--- config.mk ---
export PLATFORM = asap7
export DESIGN_NAME = seq_scan_ctrl_flat
export DESIGN_NICKNAME = d
export VERILOG_FILES = /design/src/rtl/seq_scan_ctrl_if.sv /design/src/rtl/seq_scan_ctrl.sv /design/src/flat_wrapper.sv
export SDC_FILE = /design/constraint.sdc
export NUM_CORES = 1
export LEC_CHECK = 0
export BUFFER_PORTS_ARGS = -buffer_cell BUFx4_ASAP7_75t_R
export CAP_MARGIN = 20
export CORE_ASPECT_RATIO = 1.4
export CORE_MARGIN = 1
export CORE_UTILIZATION = 25
export CORNER = WC
export CTS_CLUSTER_DIAMETER = 50
export DETAILED_ROUTE_END_ITERATION = 6
export PLACE_DENSITY = 0.49
export SLEW_MARGIN = 20
export SYNTH_ARGS = -nofsm -noshare
export SYNTH_HDL_FRONTEND = slang
export SYNTH_SLANG_ARGS = --single-unit
export TNS_END_PERCENT = 1
--- constraint.sdc ---
# times in ps, capacitances in fF
create_clock -name clk -period 1680 [get_ports clk]
set_input_delay 84 -clock clk [delete_from_list [all_inputs] [get_ports clk]]
set_output_delay 84 -clock clk [all_outputs]
set_load 1 [all_outputs]
--- src/rtl/seq_scan_ctrl_if.sv ---
// Bus bundle for seq_scan_ctrl: scan request/config, serial data stream and result outputs.
// The controller uses the slave modport; the driving side uses the master modport.
interface seq_scan_ctrl_if #(
  parameter int TIMEOUT_W = 16
);
  logic                 start;
  logic                 abort;
  logic [7:0]           cfg_pattern;
  logic [7:0]           cfg_mask;
  logic [7:0]           cfg_target;
  logic [TIMEOUT_W-1:0] cfg_timeout;
  logic                 d_in;
  logic                 d_valid;
  logic                 busy;
  logic                 done;
  logic                 found;
  logic                 timeout;
  logic [7:0]           match_cnt;
  logic [TIMEOUT_W-1:0] bit_cnt;

  modport master (
    output start, abort, cfg_pattern, cfg_mask, cfg_target, cfg_timeout, d_in, d_valid,
    input  busy, done, found, timeout, match_cnt, bit_cnt
  );

  modport slave (
    input  start, abort, cfg_pattern, cfg_mask, cfg_target, cfg_timeout, d_in, d_valid,
    output busy, done, found, timeout, match_cnt, bit_cnt
  );
endinterface

--- src/rtl/seq_scan_ctrl.sv ---
// Serial pattern-scan controller: counts masked 8-bit window matches until a target count or bit timeout.
// Optional macro SEQ_SCAN_NONOVERLAP_EN makes matches non-overlapping (8 fresh bits per match).
module seq_scan_ctrl #(
  parameter int TIMEOUT_W = 16
) (
  input  logic          clk,
  input  logic          reset,
  seq_scan_ctrl_if.slave bus
);

  typedef enum logic [1:0] {IDLE, FILL, SCAN, DONE} state_t;

  state_t               state;
  state_t               state_next;
  logic [7:0]           window;
  logic [2:0]           fill_cnt;
  logic [7:0]           pattern;
  logic [7:0]           mask;
  logic [7:0]           target;
  logic [TIMEOUT_W-1:0] timeout_lim;
  logic [7:0]           match_cnt;
  logic [TIMEOUT_W-1:0] bit_cnt;
  logic                 found;
  logic                 timed_out;

  logic                 active;
  logic                 accept;
  logic                 match;
  logic                 hit_target;
  logic                 hit_timeout;
  logic [7:0]           shifted;
  logic [7:0]           target_eff;
  logic [TIMEOUT_W-1:0] bit_cnt_inc;
  logic                 busy;
  logic                 done;

  always_ff @(posedge clk) begin
    if (reset) state <= IDLE;
    else       state <= state_next;
  end

  // Abort masks acceptance, so it also wins over a same-cycle match or timeout.
  always_comb begin
    active      = (state == FILL) || (state == SCAN);
    accept      = active && bus.d_valid && !bus.abort;
    shifted     = {window[6:0], bus.d_in};
    target_eff  = (target == 8'd0) ? 8'd1 : target;
    bit_cnt_inc = (&bit_cnt) ? bit_cnt : bit_cnt + TIMEOUT_W'(1);
    match       = accept && (state == SCAN) && (((shifted ^ pattern) & mask) == 8'h00);
    hit_target  = match && ((match_cnt + 8'd1) == target_eff);
    hit_timeout = accept && (timeout_lim != '0) && (bit_cnt_inc == timeout_lim);
    busy        = active;
    done        = (state == DONE);
    state_next  = state;
    case (state)
      IDLE: if (bus.start) state_next = FILL;
      FILL: begin
        if (bus.abort)                        state_next = IDLE;
        else if (accept && hit_timeout)       state_next = DONE;
        else if (accept && fill_cnt == 3'd6)  state_next = SCAN;
      end
      SCAN: begin
        if (bus.abort)                        state_next = IDLE;
        else if (hit_target || hit_timeout)   state_next = DONE;
`ifdef SEQ_SCAN_NONOVERLAP_EN
        else if (match)                       state_next = FILL;
`endif
      end
      DONE:    state_next = IDLE;
      default: state_next = IDLE;
    endcase
  end

  // Found and timeout are only ever set on the edge into DONE, so they read 0 during a scan.
  always_ff @(posedge clk) begin
    if (reset) begin
      window      <= '0;
      fill_cnt    <= '0;
      pattern     <= '0;
      mask        <= '0;
      target      <= '0;
      timeout_lim <= '0;
      match_cnt   <= '0;
      bit_cnt     <= '0;
      found       <= 1'b0;
      timed_out   <= 1'b0;
    end else if (state == IDLE && bus.start) begin
      pattern     <= bus.cfg_pattern;
      mask        <= bus.cfg_mask;
      target      <= bus.cfg_target;
      timeout_lim <= bus.cfg_timeout;
      window      <= '0;
      fill_cnt    <= '0;
      match_cnt   <= '0;
      bit_cnt     <= '0;
      found       <= 1'b0;
      timed_out   <= 1'b0;
    end else if (accept) begin
      window  <= shifted;
      bit_cnt <= bit_cnt_inc;
      if (state == FILL) fill_cnt <= fill_cnt + 3'd1;
      if (match)         match_cnt <= match_cnt + 8'd1;
      if (hit_target)       found     <= 1'b1;
      else if (hit_timeout) timed_out <= 1'b1;
`ifdef SEQ_SCAN_NONOVERLAP_EN
      if (match && !hit_target && !hit_timeout) fill_cnt <= '0;
`endif
    end
  end

  assign bus.busy      = busy;
  assign bus.done      = done;
  assign bus.found     = found;
  assign bus.timeout   = timed_out;
  assign bus.match_cnt = match_cnt;
  assign bus.bit_cnt   = bit_cnt;

endmodule

--- src/flat_wrapper.sv ---
// flat-port wrapper written by rule: the top's interface ports become plain ports
module seq_scan_ctrl_flat 
#(
  parameter int TIMEOUT_W = 16
)
  (clk, reset, bus_start, bus_abort, bus_cfg_pattern, bus_cfg_mask, bus_cfg_target, bus_cfg_timeout, bus_d_in, bus_d_valid, bus_busy, bus_done, bus_found, bus_timeout, bus_match_cnt, bus_bit_cnt);
  seq_scan_ctrl_if #(.TIMEOUT_W(TIMEOUT_W)) bus_i ();
  input  logic clk;
  input  logic reset;
  input wire logic [$bits(bus_i.start)-1:0] bus_start;
  input wire logic [$bits(bus_i.abort)-1:0] bus_abort;
  input wire logic [$bits(bus_i.cfg_pattern)-1:0] bus_cfg_pattern;
  input wire logic [$bits(bus_i.cfg_mask)-1:0] bus_cfg_mask;
  input wire logic [$bits(bus_i.cfg_target)-1:0] bus_cfg_target;
  input wire logic [$bits(bus_i.cfg_timeout)-1:0] bus_cfg_timeout;
  input wire logic [$bits(bus_i.d_in)-1:0] bus_d_in;
  input wire logic [$bits(bus_i.d_valid)-1:0] bus_d_valid;
  output wire logic [$bits(bus_i.busy)-1:0] bus_busy;
  output wire logic [$bits(bus_i.done)-1:0] bus_done;
  output wire logic [$bits(bus_i.found)-1:0] bus_found;
  output wire logic [$bits(bus_i.timeout)-1:0] bus_timeout;
  output wire logic [$bits(bus_i.match_cnt)-1:0] bus_match_cnt;
  output wire logic [$bits(bus_i.bit_cnt)-1:0] bus_bit_cnt;
  assign bus_i.start = bus_start;
  assign bus_i.abort = bus_abort;
  assign bus_i.cfg_pattern = bus_cfg_pattern;
  assign bus_i.cfg_mask = bus_cfg_mask;
  assign bus_i.cfg_target = bus_cfg_target;
  assign bus_i.cfg_timeout = bus_cfg_timeout;
  assign bus_i.d_in = bus_d_in;
  assign bus_i.d_valid = bus_d_valid;
  assign bus_busy = bus_i.busy;
  assign bus_done = bus_i.done;
  assign bus_found = bus_i.found;
  assign bus_timeout = bus_i.timeout;
  assign bus_match_cnt = bus_i.match_cnt;
  assign bus_bit_cnt = bus_i.bit_cnt;
  seq_scan_ctrl #(.TIMEOUT_W(TIMEOUT_W)) u_core (.clk(clk), .reset(reset), .bus(bus_i));
endmodule
==> results by group, run 1 <==
Place
  – Setup Slack @ Placement: 1029 ps
  – GP Congestion: 0.5508
  – Port Buf Inserts: 73
  – HPWL Detailed: 1175 microns

Synthesis
  – Post-synthesis sequential area ratio: 0.3312
  – Post-synth top area share: 0.3312
  – Mapped Nets: 590
  – XOR/XNOR Fraction of Synth Area: 0.1028
  – Post-synth top area cell: DFFHQNx1
  – Adder-cell share of the synthesized area: 0
  – Largest family of logic cells by synthesized area: simple AND/OR/NAND/NOR gates
  – Syn avg cell area: 0.1262 sq um
  – Mapped Cells: 544
  – Synth Warn #: 1
  – Top area cells in the synthesized netlist: DFFHQNx1 (33%), OA211x2 (10%), BUFx2 (8.5%)
  – Synth unique cells: 40
  – Simple-gate share of the synthesized area: 0.2410
  – Post-synthesis compound-gate area fraction: 0.2023
  – Yosys reg bits: 78
  – Synthesized area: 68.67 sq um

Timing
  – Fmax: 1516 MHz
  – Worst clock skew: 8.452 ps
  – Final Hold Vio Count: 0
  – Setup TNS: 0 ps
  – Final critical-path share of the clock period: 0.3925
  – Final setup fails: 0
  – Final slew viol count: 0
  – Final min period: 659.4 ps
  – Setup slack after layout: 1021 ps
  – Slew Limit Headroom: 0.2870
  – RSZ-0062 raised after global routing: no
  – Fin Hold WS: 14.53 ps
  – Least-Margin Pin Slew: 228.1 ps

Power
  – Power share of the combinational group: 0.218
  – Switching pwr: 0.00002770 W
  – Switching part of the total: 0.2630
  – Clock power frac: 0.296
  – Tot Pwr: 0.0001053 W
  – Sequential power share: 0.486
  – Power per cell area: 1383 nW/um^2
  – Int Pwr: 0.00007667 W
  – Leak: 973.4 nW
  – Worst vdd ir: 0.3195 mV

Route
  – M4 WL post-DR: 85 microns
  – DRT Wirelength: 1520 microns
  – Vias after detailed routing: 4,619
  – M3 WL: 770 microns
  – Via density: 6.656
  – Post-route DRC: 0
  – Initial DRC Count: 100
  – WL/cell: 2.190 microns
  – Antenna viol nets, final: 0
  – Wire length on M2: 587 microns
  – 1st-pass router iterations: 3

Outcome
  – Status: completed

Cells and area
  – Commonest non-fill, non-tap cell in the layout: BUFx4
  – Nets@finish: 593
  – Layout cell share with drive strength beyond 1: 0.4455
  – Antenna fix cells: 0
  – Utilization after layout: 0.2812
  – Synth-to-Final Area Change: 10.91%
  – Layout fillers: 1,240
  – Commonest non-fill, non-tap cells in the layout: BUFx4 (82), DFFHQNx1 (78), OA211x2 (59)

Critical path
  – Kind of critical path: reg2reg
  – Crit path capture type: register
  – Worst flop-to-flop path endpoint: u_core.state[0]
  – Crit path launch type: register
  – Worst-path maximum fanout: 12
  – Critical path launch point: u_core.bus.bit_cnt[4]
  – Worst Path Arrival: 729 ps
  – Worst EP required: 1749 ps
  – Flop2flop setup slack: 1021 ps
  – Cells on worst reg2reg path: 9
  – Worst flop-to-flop path startpoint: u_core.bus.bit_cnt[4]

Clock network
  – Worst-case clock buffer depth: 2
  – Root Buffer: BUFx4
  – H-tree lvl count: 3
  – TritonCTS clock tree: built
  – Clk slew on worst S/H paths: 36 ps
  – Post_cts resized: 0
  – CTS Hold Bufs: 0
  – Clk Latency, worst-skew pair: 96 ps
  – Post-CTS setup buffers: 0
  – Clock Sinks: 78
  – Total CTS buffers: 9

Floorplanning
  – Die Width: 16.01 microns
  – I/O Pins: 74
  – Die ar.: 345.9 sq um
  – Core area: 270.8 sq um
  – Rows: 72
  – Chip height: 21.61 microns
  – Starting Density: 0.2536

GRT
  – Total congestion overflow: 0
  – Vias in the first global route: 4,447
  – GRT Total Usage: 0.05405
  – Largest net degree at the start of global routing: 63
  – First-pass GRT wire length: 2335 microns

Flow run
  – Max-cap violations: 0

Hold path
  – Hold Startpoint: reset
  – Hold Path Class: in2reg
  – Hold Path Sink: u_core.state[1]
  – Hold Path Depth: 2
==> power groups by stage <==
stage,combinational [W],sequential (W),clock (W)
4_1_cts,0.0000230,0.0000512,0.0000318
3_5_place_dp,0.0000229,0.0000529,0
5_1_grt,0.0000242,0.0000514,0.0000332
3_3_place_gp,0.0000228,0.0000529,0
6_report,0.0000229,0.0000512,0.0000312
2_1_floorplan,0.0000211,0.0000523,0
==> cells in the mapped netlist (all sizes together) <==
cell,number
OA21,11
OAI22,1
NAND3,2
AOI211,5
OA31,3
OR4,10
BUF,84
AOI221,1
OR5,5
NAND2,55
OR2,9
AO31,1
OAI21,11
OA222,1
AND4,7
OR3,23
DFFHQN,78
NOR3,3
OA211,59
XOR2,12
XNOR2,32
AND5,5
AOI21,4
AO22,1
AO21,15
NOR2,17
INV,48
OA22,2
AND3,25
AND2,13
AO32,1
==> flip-flops by register name, indices dropped and copies added, names as in the netlist <==
signal                cells
u_core.bus.timeout        1
u_core.timeout_lim       16
u_core.bus.found          1
u_core.target             8
u_core.bus.bit_cnt       16
u_core.bus.match_cnt      8
u_core.mask               8
u_core.pattern            8
u_core.window             7
u_core.state              2
u_core.fill_cnt           3
==> metal layers <==
metal / up-vias / GRT usage / share of wire
M1: 1819 / - / -
M2: 2550 / 0.1108 / 0.39
M3: 193 / 0.1133 / 0.51
M4: 57 / 0.01413 / 0.056
M5: 0 / 0.02453 / 0.051
M6: 0 / 0 / 0
M7: - / 0 / 0
==> worst max path at each step <==
stage / end / slack [ps] / cells past startpoint
after global placement: u_core.state[0] / 1034 / 9
final: u_core.state[0] / 1021 / 9
after detailed placement: u_core.state[0] / 1029 / 9
after global routing: u_core.state[0] / 992 / 9
after CTS: u_core.state[0] / 1022 / 9
after floorplan: u_core.state[0] / 1085 / 10
==> logic make-up (layout without fill, tap and decap cells) <==
family	Yosys count	count (layout)
AND/OR/NAND/NOR	174	174
AO/OA/AOI/OAI	116	116
XOR/XNOR	44	44
flip-flops	78	78
buffers and inverters	132	138
==> worst max-delay path: stages (launching register included) <==
cell and delay, ps:
DFFHQNx1 111, OR3x1 100, NOR2x1 86, AND2x2 67
OR5x2 88, NAND3x1 35, AND5x2 66, NOR2x1 20
AO21x1 37, AOI211x1 22
==> final cells by class <==
type	instances	area, sq um	share of cell area
clock inverters	1	0.1021	0.001340
multi-input cells	334	37.50	0.4923
repair buffers	76	7.713	0.1013
flip-flops and latches	78	22.74	0.2986
inverters	48	2.114	0.02776
well taps	144	4.199	0.05513
clock buffers	13	1.793	0.02355
==> per-stage QoR <==
stage,instance area [sq um],std cells
3_3_place_gp,74.27,680
5_1_grt,76.17,694
6_report,76.17,694
2_1_floorplan,68.67,544
3_5_place_dp,74.27,680
4_1_cts,76.17,694
(Power assumes the default switching activity.)
==> run 2, diff against run 1 <==
PLACE_DENSITY = 0.51   (was 0.49)
clock period = 581 ps   (was 1680 ps; I/O delays follow)
==> results by group, run 2 (same netlist as run 1, synthesis figures left out) <==
Outcome
  – Status: completed

Route
  – Antenna viol nets, final: 0
  – DRT Wirelength: 1566 microns
  – Via density: 6.265
  – Vias after detailed routing: 4,912
  – 1st-pass router iterations: 3
  – Post-route DRC: 0
  – Initial DRC Count: 127
  – WL/cell: 1.997 microns

Cells and area
  – Top flop regs: u_core.bus.bit_cnt: 16 flops, u_core.timeout_lim: 16 flops
  – Commonest non-fill, non-tap cells in the layout: BUFx4 (82), BUFx2 (82), DFFHQNx1 (78)
  – Post-Layout Cell Count: 784
  – Nets@finish: 682
  – Layout cell share with drive strength beyond 1: 0.5250
  – Register area: 22.74 sq um
  – Antenna fix cells: 0
  – Area of the multi-input gates: 37.63 sq um
  – Layout fillers: 1,246
  – Synth-to-Final Area Change: 21.12%

Timing
  – Setup slack after layout: 0.1623 ps
  – Final setup fails: 0
  – Slew Limit Headroom: 0.1884
  – Fin Hold WS: 12.62 ps
  – Fmax: 1722 MHz
  – Worst clock skew: 6.911 ps
  – RSZ-0062 raised after global routing: yes
  – Final critical-path share of the clock period: 0.9997
  – Final min period: 580.8 ps
  – Final Hold Vio Count: 0
  – Least-Margin Pin Slew: 259.7 ps
  – Final slew viol count: 0

GRT
  – M3 track utilization from global routing: 0.1161
  – GR Layer Usage M2: 0.1158
  – GRT Max-Usage Layer: M3
  – Largest net degree at the start of global routing: 81
  – Vias in the first global route: 4,670
  – First-pass GRT wire length: 2399 microns
  – Routing usage on M4: 0.01537
  – Total congestion overflow: 0
  – GRT Total Usage: 0.05485

Critical path
  – Setup crit end: u_core.state[0]
  – Flop2flop setup slack: 0.2 ps
  – Cells on worst reg2reg path: 9
  – Worst EP required: 653 ps
  – Worst flop-to-flop path startpoint: u_core.bus.bit_cnt[1]
  – Worst flop-to-flop path endpoint: u_core.state[0]
  – Worst Path Arrival: 653 ps
  – Crit path launch type: register
  – Crit path capture type: register
  – Critical path launch point: u_core.bus.bit_cnt[1]
  – Worst-path maximum fanout: 6
  – Kind of critical path: reg2reg

Clock network
  – H-tree lvl count: 3
  – TritonCTS clock tree: built
  – Worst-case clock buffer depth: 2
  – Clock Sinks: 78
  – Clk slew on worst S/H paths: 36 ps
  – Clk Latency, worst-skew pair: 96 ps
  – Total CTS buffers: 9
  – Root Buffer: BUFx4

Place
  – Port Buf Inserts: 73
  – Placed Instances: 707
  – GP Congestion: 0.5855
  – HPWL Detailed: 1193 microns
  – Setup Slack @ Placement: 2.287 ps

Power
  – Worst vdd ir: 1.022 mV
  – Power per cell area: 3803 nW/um^2
  – Leak: 1100 nW
  – Tot Pwr: 0.0003163 W

Floorplanning
  – Die ar.: 345.9 sq um
  – Rows: 72
  – I/O Pins: 74
  – Chip height: 21.61 microns
  – Die Width: 16.01 microns
  – Starting Density: 0.2536
  – Core area: 270.8 sq um

Flow run
  – Max-cap violations: 0

Hold path
  – Hold Path Class: in2reg
run 2: changes by cell type in the layout (fill, tap and decap cells not counted), sizes merged:
| cell | change |
|---|---|
| BUF | +89 |
| OR4 | +1 |
run 2: timing repair:
item,in CTS,in global routing
gates cloned,0,2
hold buffers,43,1
hold endpoints to repair,43,1
gates resized for setup,0,8
pin swaps,1,11
setup endpoints to repair,1,3
setup buffers,2,14
run 2: layout make-up:
cell class              instances  area share
flip-flops and latches         78      0.2734
clock buffers                  14     0.02472
clock inverters                 1   0.0008764
inverters                      48     0.02542
well taps                     144     0.05048
multi-input cells             335      0.4524
repair buffers                164      0.1727
run 2: critical path, cell delays in order, from the launching register on:
cell and delay, ps:
DFFHQNx1 98, OR4x2 94, OR3x1 66, AND3x1 33, OR5x1 79, AOI221x1 38, AND5x2 69, NOR2x1 20
AO21x1 38, AOI211x1 22
run 2: per-stage QoR:
| step | cell area [sq um] | setup TNS, ps | util |
|---|---|---|---|
| 2_1_floorplan | 68.69 | -18.39 | - |
| 3_3_place_gp | 76.37 | 0 | 0.2820 |
| 3_5_place_dp | 76.37 | 0 | 0.2820 |
| 4_1_cts | 81.78 | 0 | 0.3019 |
| 5_1_grt | 83.18 | -11.86 | 0.3071 |
| 6_report | 83.18 | 0 | 0.3071 |
run 2: worst min-delay path by stage:
stage                     depth (start not counted)               start                end  slack (ps)
after floorplan                                   1               reset    u_core.state[1]          24
after global placement                            2               reset    u_core.state[1]          61
after detailed placement                          2               reset    u_core.state[1]          64
after CTS                                         4               reset    u_core.state[0]           2
after global routing                              3  bus_cfg_pattern[2]  u_core.pattern[2]           7
final                                             4           bus_start    u_core.state[0]          13
run 2: layer usage:
layer  vias up  wire, microns
M7           -              0
M6           0              0
M5           0             47
M4          53             87
M3         196            820
M2        2662            611
M1        2001              -
run 2: power by group:
| part | internal [W] | total [W] | switching [W] |
|---|---|---|---|
| sequential | 0.000137 | 0.000147 | 0.00000911 |
| combinational | 0.0000419 | 0.0000714 | 0.0000286 |
| clock | 0.0000543 | 0.0000983 | 0.0000440 |
| total | 0.000234 | 0.000316 | 0.0000817 |
